`src/rtl/vga_timing_param.sv`:
```
// Parametrised VGA raster timing generator: counters, delayed sync/blank and a
// lookahead request position for early frame-buffer fetch.
module vga_timing_param #(
    parameter int unsigned H_ACTIVE   = 640,
    parameter int unsigned H_FP       = 16,
    parameter int unsigned H_SYNC     = 96,
    parameter int unsigned H_BP       = 48,
    parameter int unsigned V_ACTIVE   = 480,
    parameter int unsigned V_FP       = 11,
    parameter int unsigned V_SYNC     = 2,
    parameter int unsigned V_BP       = 31,
    parameter int unsigned HCOUNT_W   = 10,
    parameter int unsigned VCOUNT_W   = 10,
    parameter logic        SYNC_POL   = 1'b0,
    parameter int unsigned PIPE_DELAY = 2,
    parameter int unsigned PREFETCH   = 4
) (
    input  logic                vclock,
    input  logic                reset,
    input  logic                enable,
    output logic [HCOUNT_W-1:0] hcount,
    output logic [VCOUNT_W-1:0] vcount,
    output logic                active,
    output logic                line_start,
    output logic                frame_start,
    output logic                hsync,
    output logic                vsync,
    output logic                blank_b,
    output logic                req_valid,
    output logic [HCOUNT_W-1:0] req_hcount,
    output logic [VCOUNT_W-1:0] req_vcount
);

    localparam int unsigned H_TOTAL  = H_ACTIVE + H_FP + H_SYNC + H_BP;
    localparam int unsigned V_TOTAL  = V_ACTIVE + V_FP + V_SYNC + V_BP;
    localparam int unsigned HS_START = H_ACTIVE + H_FP;
    localparam int unsigned HS_END   = H_ACTIVE + H_FP + H_SYNC;
    localparam int unsigned VS_START = V_ACTIVE + V_FP;
    localparam int unsigned VS_END   = V_ACTIVE + V_FP + V_SYNC;

    localparam logic [HCOUNT_W-1:0] H_LAST     = HCOUNT_W'(H_TOTAL - 1);
    localparam logic [VCOUNT_W-1:0] V_LAST     = VCOUNT_W'(V_TOTAL - 1);
    localparam logic [HCOUNT_W-1:0] H_PREFETCH = HCOUNT_W'(PREFETCH);

    // Illegal geometry stops elaboration rather than producing a silently wrong raster.
    if (PIPE_DELAY < 1 || PIPE_DELAY > 8) begin : g_bad_pipe_delay
        $error("vga_timing_param: PIPE_DELAY=%0d outside 1..8", PIPE_DELAY);
    end
    if (PREFETCH < 1 || PREFETCH > H_FP + H_SYNC + H_BP - 1) begin : g_bad_prefetch
        $error("vga_timing_param: PREFETCH=%0d outside 1..%0d", PREFETCH, H_FP + H_SYNC + H_BP - 1);
    end
    if ((64'd1 << HCOUNT_W) < 64'(H_TOTAL)) begin : g_bad_hcount_w
        $error("vga_timing_param: HCOUNT_W=%0d too small for H_TOTAL=%0d", HCOUNT_W, H_TOTAL);
    end
    if ((64'd1 << VCOUNT_W) < 64'(V_TOTAL)) begin : g_bad_vcount_w
        $error("vga_timing_param: VCOUNT_W=%0d too small for V_TOTAL=%0d", VCOUNT_W, V_TOTAL);
    end

    logic [HCOUNT_W-1:0]   hcount_q, hcount_d;
    logic [VCOUNT_W-1:0]   vcount_q, vcount_d;
    logic [HCOUNT_W-1:0]   rh_q, rh_d;
    logic [VCOUNT_W-1:0]   rv_q, rv_d;
    logic [PIPE_DELAY-1:0] hs_pipe_q, hs_pipe_d;
    logic [PIPE_DELAY-1:0] vs_pipe_q, vs_pipe_d;
    logic [PIPE_DELAY-1:0] act_pipe_q, act_pipe_d;
    logic                  act_raw, hs_raw, vs_raw;

    // Raster step shared by the display counters and the lookahead counters.
    function automatic logic [VCOUNT_W+HCOUNT_W-1:0] advance(
        input logic [HCOUNT_W-1:0] h,
        input logic [VCOUNT_W-1:0] v
    );
        logic [HCOUNT_W-1:0] h_n;
        logic [VCOUNT_W-1:0] v_n;
        h_n = h + HCOUNT_W'(1);
        v_n = v;
        if (h == H_LAST) begin
            h_n = '0;
            v_n = (v == V_LAST) ? '0 : v + VCOUNT_W'(1);
        end
        return {v_n, h_n};
    endfunction

    always_comb begin
        {vcount_d, hcount_d} = advance(hcount_q, vcount_q);
        {rv_d, rh_d}         = advance(rh_q, rv_q);
    end

    always_comb begin
        act_raw = (32'(hcount_q) < H_ACTIVE) && (32'(vcount_q) < V_ACTIVE);
        hs_raw  = (32'(hcount_q) >= HS_START) && (32'(hcount_q) < HS_END);
        vs_raw  = (32'(vcount_q) >= VS_START) && (32'(vcount_q) < VS_END);
    end

    // Pipes hold "asserted" as 1; polarity is applied only at the outputs.
    always_comb begin
        hs_pipe_d     = hs_pipe_q;
        vs_pipe_d     = vs_pipe_q;
        act_pipe_d    = act_pipe_q;
        hs_pipe_d[0]  = hs_raw;
        vs_pipe_d[0]  = vs_raw;
        act_pipe_d[0] = act_raw;
        for (int unsigned i = 1; i < PIPE_DELAY; i++) begin
            hs_pipe_d[i]  = hs_pipe_q[i-1];
            vs_pipe_d[i]  = vs_pipe_q[i-1];
            act_pipe_d[i] = act_pipe_q[i-1];
        end
    end

    always_ff @(posedge vclock) begin
        if (reset) begin
            hcount_q   <= '0;
            vcount_q   <= '0;
            rh_q       <= H_PREFETCH;
            rv_q       <= '0;
            hs_pipe_q  <= '0;
            vs_pipe_q  <= '0;
            act_pipe_q <= '0;
        end else if (enable) begin
            hcount_q   <= hcount_d;
            vcount_q   <= vcount_d;
            rh_q       <= rh_d;
            rv_q       <= rv_d;
            hs_pipe_q  <= hs_pipe_d;
            vs_pipe_q  <= vs_pipe_d;
            act_pipe_q <= act_pipe_d;
        end
    end

    assign hcount      = hcount_q;
    assign vcount      = vcount_q;
    assign active      = act_raw;
    assign line_start  = enable && !reset && (hcount_q == '0);
    assign frame_start = enable && !reset && (hcount_q == '0) && (vcount_q == '0);
    assign hsync       = hs_pipe_q[PIPE_DELAY-1] ? SYNC_POL : ~SYNC_POL;
    assign vsync       = vs_pipe_q[PIPE_DELAY-1] ? SYNC_POL : ~SYNC_POL;
    assign blank_b     = act_pipe_q[PIPE_DELAY-1];
    assign req_hcount  = rh_q;
    assign req_vcount  = rv_q;
    assign req_valid   = (32'(rh_q) < H_ACTIVE) && (32'(rv_q) < V_ACTIVE);

endmodule
```
`config.mk`:
```
export PLATFORM = ihp-sg13g2
export DESIGN_NAME = vga_timing_param
export DESIGN_NICKNAME = d
export VERILOG_FILES = /design/src/rtl/vga_timing_param.sv
export SDC_FILE = /design/constraint.sdc
export NUM_CORES = 1
export LEC_CHECK = 0
export BUFFER_PORTS_ARGS = -buffer_cell sg13g2_buf_2
export CORE_ASPECT_RATIO = 1.25
export CORE_MARGIN = 30
export CORE_UTILIZATION = 30
export CTS_CLUSTER_DIAMETER = 120
export DETAILED_ROUTE_END_ITERATION = 7
export PLACE_DENSITY_LB_ADDON = 0.15
export SLEW_MARGIN = 20
export SYNTH_ARGS = -nofsm -noshare
export SYNTH_HDL_FRONTEND = slang
export SYNTH_SLANG_ARGS = --single-unit
```
`constraint.sdc`:
```
create_clock -name vclock -period 2.8 [get_ports vclock]
set_clock_uncertainty 0.1 [all_clocks]
set_input_delay 0.28 -clock vclock [delete_from_list [all_inputs] [get_ports vclock]]
set_output_delay 0.28 -clock vclock [all_outputs]
set_load 0.05 [all_outputs]
```
Word-level counts from Yosys, hierarchy flattened. Index checks and enable logic that the tools add are counted. Widths: inputs -> output; s select.

Bits in registers: 46. Bits of input ports: 3. Output and inout port bits: 47. Logic and storage cells: 41.

Add/subtract/negate cells: 4. Order comparisons: 8. Equal/unequal tests: 4. Mux-type cells: 6. Reduce and logical (&&, ||, !) cells: 12.

Operators by type and width (count): $add 10x1->10 const B (4); $eq 10x10->1 const B (4); $mux 10 (4); $lt 10x10->1 const B (3); $lt 10x9->1 const B (3); $logic_not 10->1 (2); $ge 10x10->1 const B (1); $ge 10x9->1 const B (1); $logic_and 1x1->1 (7); $reduce_and 2->1 (2); $mux 1 (2); $logic_not 1->1 (1).

Longest topological paths before layout. Gate-level depths: netlist of the first run.

Depth in word-level cells: 4. Mapped depth: 7. Depth with buffers taken out: 5.

Worst setup path before layout of the first run. Ideal clock, no wire load.

Path type: register to output. Start point: reg hcount_q[5] (netlist: hcount[5]). End point: out frame_start. Arrival time: 1.217 ns. Data required time: 2.420 ns. Slack: 1.203 ns. Stages on the path, launching flop included: 5. Buffers on the path: 0. Cells stage by stage: dfrbpq_1 -> or2_1 -> nor2_1 -> and4_1 -> and4_1.

Longest elaborated chain between the ends: 3.

RTL lines: start: declaration (RTL line 59) `logic [HCOUNT_W-1:0] hcount_q, hcount_d;`; start signal: assignment (RTL line 120) `hcount_q <= hcount_d;`; $logic_not 10->1; $logic_and 1x1->1; named net line_start (RTL line 24) `output logic line_start,`; $logic_and 1x1->1 (RTL line 134) `assign frame_start = enable && !reset && (hcount_q == '0) && (vcount_q == '0);`; end: declaration (RTL line 25) `output logic frame_start,`.

The timed path passes the listed nets, and every way through them passes these cells.

Worst setup path in the final report of the first run.
Start point: reg hcount_q[0] (netlist: hcount[0]). End point: reg vcount_q[4] (netlist: vcount[4]).

Longest elaborated chain between the ends: 2.

RTL lines: $eq 10x10->1 (RTL line 77) `if (h == H_LAST) begin`; $reduce_and 2->1 (no line); end signal: assignment (RTL line 121) `vcount_q <= vcount_d;`; end: declaration (RTL line 60) `logic [VCOUNT_W-1:0] vcount_q, vcount_d;`.

No other way between the ends. A chain may end at the register's enable or synchronous reset.

==> flow_summary.yaml, run 1 <==
run_status:
  status: "finished clean"
clock_tree:
  ctsResizeCount: 0
  cts_tree: "done"
  cts.path.max_buffers: 2
  hold_buffers: 0
  cts_buffers: 9
  path_clk_slew_ns: 0.05
  clkSinkCount: 46
  post-cts-setup-buffers: 0
  insertion_delay_ns: 0.24
  root_buffer: "buf_4"
  htreeDepth: 3
placement:
  hpwl_mm: 6.831
  post-place-cells: 353
  portBuffers: 49
  place_congestion: 0.5119
  pre_cts_ws_ns: 0.8095
setup_path:
  cp.required_ns: 2.81
  start_kind: "register"
  worstSetupEndpointType: "register"
  arrival_ns: 1.78
  critPathKind: "reg -> reg"
  crit_fanout: 7
synthesis:
  yosysUniqueCellTypes: 27
  ys.flop_type: "dfrbpq_1"
  syn_avg_cell_area_um2: 16.62
  ys_ff_latch: 46
  synth.cell_area_um2: 4287
  seq_area_frac_synth: 0.5256
  yosysWarnings: 1
  synth_cells: 258
cells_and_area:
  post-route-util: 0.3681
  diodes: 0
  syn_to_final_growth_pct: 21.03
  nets: 367
  fill_cells: 947
  fin_cells: 364
  drive_gt1_frac: 0.1593
timing:
  hold_ws_ns: 0.2031
  setup_viol: 0
  timing.fmax_ghz: 0.5654
  hold_violations: 0
  worstMarginPinSlew_ns: 0.4686
  drv_fanout: 0
  rsz0062_at_grt: "false"
  final_max_slew_viol_count: 0
  tns_ns: 0
  period_minus_slack_ns: 1.769
  period_share: 0.6317
  setup_ws_ns: 1.031
  max-slew-margin-rel: 0.8131
floorplanning:
  core_area_um2: 14100
  tap_cells: 0
  io_pins: 50
  die_area_um2: 32330
  fp.dieH_um: 193.7
  start_util: 0.3041
  num_rows: 35
  die_w_um: 166.9
global_route:
  grt_max_degree: 9
  grt_pass1_wl_mm: 13.44
  first_global_vias: 2025
  grt_usage: 0.03736
  grt_antenna_before_repair: 0
  grt_overflow_total: 0
route:
  drc: 0
  viasPerCell: 5.291
  avgRoutedWirePerCell_um: 23.70
  totalWireLength_mm: 8.628
  drtIter0Drc: 83
  vias: 1926
  dr.pass1.iters: 4
  ant_nets: 0
pwr:
  worst_ir_drop_vdd_uv: 1893
  power.density_nw_per_um2: 235.2
  p_leak_uw: 0.5668
job:
  drv_cap: 0
hold_path:
  min_path_type: "reg -> reg"
metrics by stage:
stage | area (µm²) | power, µW
floorplan | 4614 | 948.4
global placement | 5048 | 963.3
detailed placement | 5048 | 963.7
CTS | 5189 | 1234
global route | 5189 | 1263
finish | 5189 | 1220
metal layers:
metal	wire, µm	global-route usage
Metal2	4695	0.09344
Metal3	3904	0.06013
Metal4	29	0
Metal5	0	0
cell usage after synthesis, types with 2 or more instances:
master | n | area [µm²]
nor2_1 | 38 | 275.8
dfrbpq_1 | 46 | 2253
or3_1 | 6 | 76.20
and2_1 | 4 | 36.29
a21oi_1 | 14 | 127.0
nand2_1 | 21 | 152.4
buf_1 | 8 | 58.06
nor4_1 | 9 | 97.98
nand3_1 | 12 | 108.9
and4_1 | 3 | 43.55
o21ai_1 | 14 | 127.0
nand2b_1 | 8 | 72.58
inv_1 | 12 | 65.32
nor3_1 | 12 | 108.9
or4_1 | 2 | 29.03
nand3b_1 | 2 | 25.40
xor2_1 | 14 | 203.2
nor2b_1 | 2 | 18.14
xnor2_1 | 15 | 217.7
nand4_1 | 9 | 97.98
layout by cell type (no fill, tap or decap), types with 3 or more instances in the layout:
| master | synthesis | final |
|---|---|---|
| buf_2 | 1 | 49 |
| dfrbpq_1 | 46 | 46 |
| tiehi | 1 | 46 |
| nor2_1 | 38 | 38 |
| nand2_1 | 21 | 21 |
| xnor2_1 | 15 | 15 |
| o21ai_1 | 14 | 14 |
| inv_1 | 12 | 14 |
| xor2_1 | 14 | 14 |
| a21oi_1 | 14 | 14 |
| nor3_1 | 12 | 12 |
| nand3_1 | 12 | 12 |
| buf_1 | 8 | 11 |
| nand4_1 | 9 | 9 |
| nor4_1 | 9 | 9 |
| buf_4 | 0 | 9 |
| nand2b_1 | 8 | 8 |
| or3_1 | 6 | 6 |
| and2_1 | 4 | 4 |
| and4_1 | 3 | 3 |
final cells by class:
class,count,area [µm²],area share
multi-input combinational,189,1871,0.3605
inverter,12,65.32,0.01259
clock inverter,2,10.89,0.002098
timing repair buffer,60,524.4,0.1010
clock buffer,9,130.6,0.02517
sequential,46,2253,0.4343
tie,46,333.8,0.06434
flip-flops by register name, summed over array words and instances, names as in the netlist:
signal,count
act_pipe_q,2
hcount,10
hs_pipe_q,2
req_hcount,10
req_vcount,10
vcount,10
vs_pipe_q,2
cells by family after synthesis:
kind of cell,count (synthesis),share of synthesized area
muxes,1,0.004232
AOI/OAI and AO/OA,29,0.06221
other,1,0.001693
and+or+nand+nor,130,0.2717
xor gates and xnor gates,29,0.09818
DFF,46,0.5256
buffers and inverters,22,0.03639
path summary, 6_finish.rpt:
path	start	to	slack, ns	depth (start not counted)
hold / removal	vs_pipe_q[0]	vs_pipe_q[1]	0.20	2
setup / recovery	hcount[0]	vcount[4]	1.03	5
setup reg to reg	hcount[0]	vcount[4]	1.03	5
hold reg to reg	vs_pipe_q[0]	vs_pipe_q[1]	0.20	2
power by group:
part           internal [µW]  switching [µW]
Clock                    120             149
Combinational           14.8            37.3
Sequential               893            5.79
worst max-delay path: stages, from the launching register on:
cell	delay (ns)
dfrbpq_1	0.26
nand4_1	0.35
nor2_1	0.22
nand4_1	0.41
or3_1	0.23
a21oi_1	0.07
No activity file was read; power rests on OpenSTA's default activity.
==> run 2: changes to the inputs <==
- clock period: 2.8 -> 1.8 ns (I/O delays scaled with it)
==> flow_summary.yaml, run 2 (same netlist as run 1, synthesis figures left out) <==
floorplanning:
  start_util: 0.3041
  die_w_um: 166.9
  io_pins: 50
  num_rows: 35
  fp.dieH_um: 193.7
  core_area_um2: 14100
  die_area_um2: 32330
  tap_cells: 0
route:
  ant_nets: 0
  drt-metal2-wl_mm: 4.727
  avgRoutedWirePerCell_um: 23.83
  wl_metal3_mm: 4.029
  viasPerCell: 5.304
  wl_metal4_um: 38
  vias: 1957
  drc: 0
  totalWireLength_mm: 8.795
  dr.pass1.iters: 4
  drtIter0Drc: 54
timing:
  drv_fanout: 0
  period_share: 0.8688
  period_minus_slack_ns: 1.564
  worstMarginPinSlew_ns: 0.2360
  tns_ns: 0
  setup_viol: 0
  max-slew-margin-rel: 0.9059
  timing.fmax_ghz: 0.6394
  setup_ws_ns: 0.2361
  hold_violations: 0
  rsz0062_at_grt: "false"
  final_max_slew_viol_count: 0
global_route:
  grt_usage: 0.03785
  first_global_vias: 2056
  metal4_usage: 0
  use_metal2: 0.09443
  grt_pass1_wl_mm: 13.46
  use_metal3: 0.06109
  top_usage_layer: "Metal2"
  grt_antenna_before_repair: 0
  grt_max_degree: 9
  grt_overflow_total: 0
clock_tree:
  htreeDepth: 3
  cts_buffers: 9
  cts.path.max_buffers: 2
  path_clk_slew_ns: 0.04
  cts_tree: "done"
  ctsResizeCount: 0
  post-cts-setup-buffers: 0
  hold_buffers: 1
  clkSinkCount: 46
  root_buffer: "buf_4"
  insertion_delay_ns: 0.23
placement:
  portBuffers: 49
  post-place-cells: 357
  pre_cts_ws_ns: 0.3195
  place_area_um2: 5077
  place_congestion: 0.5126
  hpwl_mm: 6.954
pwr:
  clkPwrFrac: 0.219
  combPwrFrac: 0.044
  power.switching_uw: 294.0
  worst_ir_drop_vdd_uv: 2870
  p_leak_uw: 0.5585
  intPower_uw: 1600
  power.density_nw_per_um2: 361.9
  p_sw_frac: 0.1552
  power_frac_seq: 0.737
setup_path:
  critPathKind: "in -> out"
  crit_fanout: 5
  r2r-start: "req_hcount[0]"
  timing.rr.end: "req_vcount[6]"
  timing.critical_path.slowest_cell_delay_ns: 0.36
  cp.required_ns: 1.52
  crit_end: "frame_start"
  arrival_ns: 1.28
  worstSetupEndpointType: "output port"
  r2r_slack_ns: 0.37
  ff2ff_path_depth: 6
  critPathLaunch: "reset"
  worstPathCellList: "dlygate4sd3_1, buf_2, nor4_1, and4_1, and4_1, buf_2"
  crit_slowest_cell: "dlygate4sd3_1"
  start_kind: "primary input"
cells_and_area:
  design_area_um2: 5235
  seqCellArea_um2: 2253
  nets: 372
  fill_cells: 954
  drive_gt1_frac: 0.1572
  post-route-util: 0.3713
  diodes: 0
  final_common_cell: "buf_2"
  fin_cells: 369
  syn_to_final_growth_pct: 22.09
  layout_common_cells: "49 x buf_2, 46 x dfrbpq_1, 46 x tiehi"
  multiInputGateArea_um2: 1871
run_status:
  status: "finished clean"
hold_path:
  min_path_type: "in -> reg"
  hold_depth: 3
job:
  drv_cap: 0
==> run 2: layer usage <==
layer / vias up / part of all wire
Metal1: 1088 / -
Metal2: 863 / 0.54
Metal3: 6 / 0.46
Metal4: 0 / 0.0043
Metal5: - / 0
==> run 2: cell type report <==
class,instances,area share
Clock buffer,9,0.02496
Clock inverter,2,0.002080
Inverter,12,0.01248
Multi-Input combinational cell,189,0.3574
Sequential cell,46,0.4305
Tie cell,46,0.06378
Timing Repair Buffer,65,0.1088
==> run 2: critical path: cells and delay by family <==
| kind | cells | cell delay [ns] |
|---|---|---|
| buffers and inverters | 3 | 0.61 |
| AND/OR/NAND/NOR | 3 | 0.48 |
==> run 2: how the worst min path moves through the flow <==
stage	start	slack [ns]	end
global route	enable	0.10	act_pipe_q[1]
detailed placement	hs_pipe_q[0]	0.19	hs_pipe_q[1]
CTS	enable	0.11	act_pipe_q[1]
global placement	hs_pipe_q[0]	0.18	hs_pipe_q[1]
floorplan	act_pipe_q[0]	0.18	act_pipe_q[1]
finish	enable	0.11	act_pipe_q[1]
==> run 2: metrics by stage <==
stage | hold slack, ns | total power (µW)
after floorplan | 0.1765 | 1475
after global placement | 0.1848 | 1498
after detailed placement | 0.1933 | 1499
after CTS | 0.1060 | 1919
after global routing | 0.1035 | 1960
final | 0.1115 | 1895
==> run 2: power groups by stage <==
stage	clock (µW)	sequential, µW	combinational, µW
2_1_floorplan	0	1430	44.6
3_3_place_gp	0	1420	83.3
3_5_place_dp	0	1420	83.4
4_1_cts	438	1400	85.2
5_1_grt	471	1390	93.5
6_report	414	1400	83.6
==> run 3: changes to the inputs <==
- CELL_PAD_IN_SITES_DETAIL_PLACEMENT: default -> 1
- CELL_PAD_IN_SITES_GLOBAL_PLACEMENT: default -> 2
- CORE_UTILIZATION: 30 -> 35
- REMOVE_ABC_BUFFERS: default -> 1
==> flow_summary.yaml, run 3 (same netlist as run 1, synthesis figures left out) <==
setup_path:
  path_common_cell: "nand4_1"
  r2r_slack_ns: 0.22
  start_kind: "register"
  worstPathCellList: "nand4_1, nor2_1, nand4_1, buf_1, or3_1, a21oi_1"
  arrival_ns: 1.58
  crit_family: "simple AND/OR/NAND/NOR gates"
  path_buf_inv: 1
  timing.critical_path.slowest_cell_delay_ns: 0.33
  crit_slowest_cell: "nand4_1"
  worstSetupEndpointType: "register"
  cp.required_ns: 1.80
  critPathKind: "reg -> reg"
  crit_fanout: 7
cells_and_area:
  post-route-util: 0.4384
  nets: 371
  layout_common_cells: "49 x buf_2, 46 x dfrbpq_1, 46 x tiehi"
  diodes: 0
  drive_gt1_frac: 0.1576
  syn_to_final_growth_pct: 21.71
  final_common_cell: "buf_2"
timing:
  hold_violations: 0
  tns_ns: 0
  worstMarginPinSlew_ns: 0.3366
  timing.fmax_ghz: 0.6317
  period_share: 0.8795
  period_minus_slack_ns: 1.583
  drv_fanout: 0
  final_max_slew_viol_count: 0
  setup_viol: 0
  hold_ws_ns: 0.1144
  max-slew-margin-rel: 0.8657
  rsz0062_at_grt: "false"
hold_path:
  min_path_type: "in -> reg"
floorplanning:
  start_util: 0.3602
  tap_cells: 0
  num_rows: 32
  die_w_um: 159.0
  core_area_um2: 11900
  fp.dieH_um: 183.7
  die_area_um2: 29210
  io_pins: 50
global_route:
  first_global_vias: 2065
  grt_antenna_before_repair: 0
  grt_pass1_wl_mm: 14.26
  grt_overflow_total: 0
  grt_max_degree: 9
  grt_usage: 0.04381
route:
  vias: 1969
  dr.pass1.iters: 4
  avgRoutedWirePerCell_um: 25.46
  viasPerCell: 5.351
  drtIter0Drc: 79
  drc: 0
  totalWireLength_mm: 9.370
  ant_nets: 0
pwr:
  power.density_nw_per_um2: 362.2
  worst_ir_drop_vdd_uv: 2778
  p_leak_uw: 0.4011
clock_tree:
  insertion_delay_ns: 0.23
  hold_buffers: 0
  clkSinkCount: 46
  root_buffer: "buf_4"
  ctsResizeCount: 0
  post-cts-setup-buffers: 0
  cts_buffers: 9
  path_clk_slew_ns: 0.05
  cts_tree: "done"
  htreeDepth: 3
  cts.path.max_buffers: 2
placement:
  place_congestion: 0.5040
  portBuffers: 49
  hpwl_mm: 7.543
run_status:
  status: "finished clean"
job:
  drv_cap: 0
## run 3: cell types whose count changed in the layout (fill, tap and decap cells not counted), sizes merged
cell / before / now
dlygate4sd3: 1 / 0
## run 3: worst min-delay path: cells and delay by family
family,cells,cell delay (ns)
xor gates and xnor gates,1,0.09
and+or+nand+nor,1,0.03
buffers and inverters,1,0.11
## run 3: final timing paths
kind | to | start | cells past startpoint
min reg2reg | vs_pipe_q[0] | vs_pipe_q[0] | 2
min | hcount[0] | enable | 3
max | vcount[5] | hcount[0] | 6
max reg2reg | vcount[5] | hcount[0] | 6
## run 3: cell type report
type | count | area [µm²]
Multi-Input combinational cell | 189 | 1871
Timing Repair Buffer | 64 | 553.4
Clock buffer | 9 | 130.6
Clock inverter | 2 | 10.89
Inverter | 12 | 65.32
Sequential cell | 46 | 2253
Tie cell | 46 | 333.8
Fill cell | 868 | 6684
## run 3: where the power goes
| part | switching [µW] | internal, µW |
|---|---|---|
| registers | 8.12 | 1390 |
| logic | 61.3 | 22.9 |
| clock network | 221 | 187 |
| total | 291 | 1600 |
## run 3: metal layers
metal   track usage  wire length [µm]  vias to the layer above
Metal1            -                 -                     1086
Metal2       0.1227              5600                      873
Metal3      0.06039              3711                       10
Metal4            0                58                        0
Metal5            0                 0                        -
## run 3: stage by stage
step	instances	area (µm²)	setup WS [ns]	power, µW
after floorplan	293	4523	0.08091	1463
after global placement	357	5077	0.2401	1499
after detailed placement	357	5077	0.1825	1500
after CTS	368	5218	0.2282	1916
after global routing	368	5218	0.09410	1957
final	368	5218	0.2169	1890
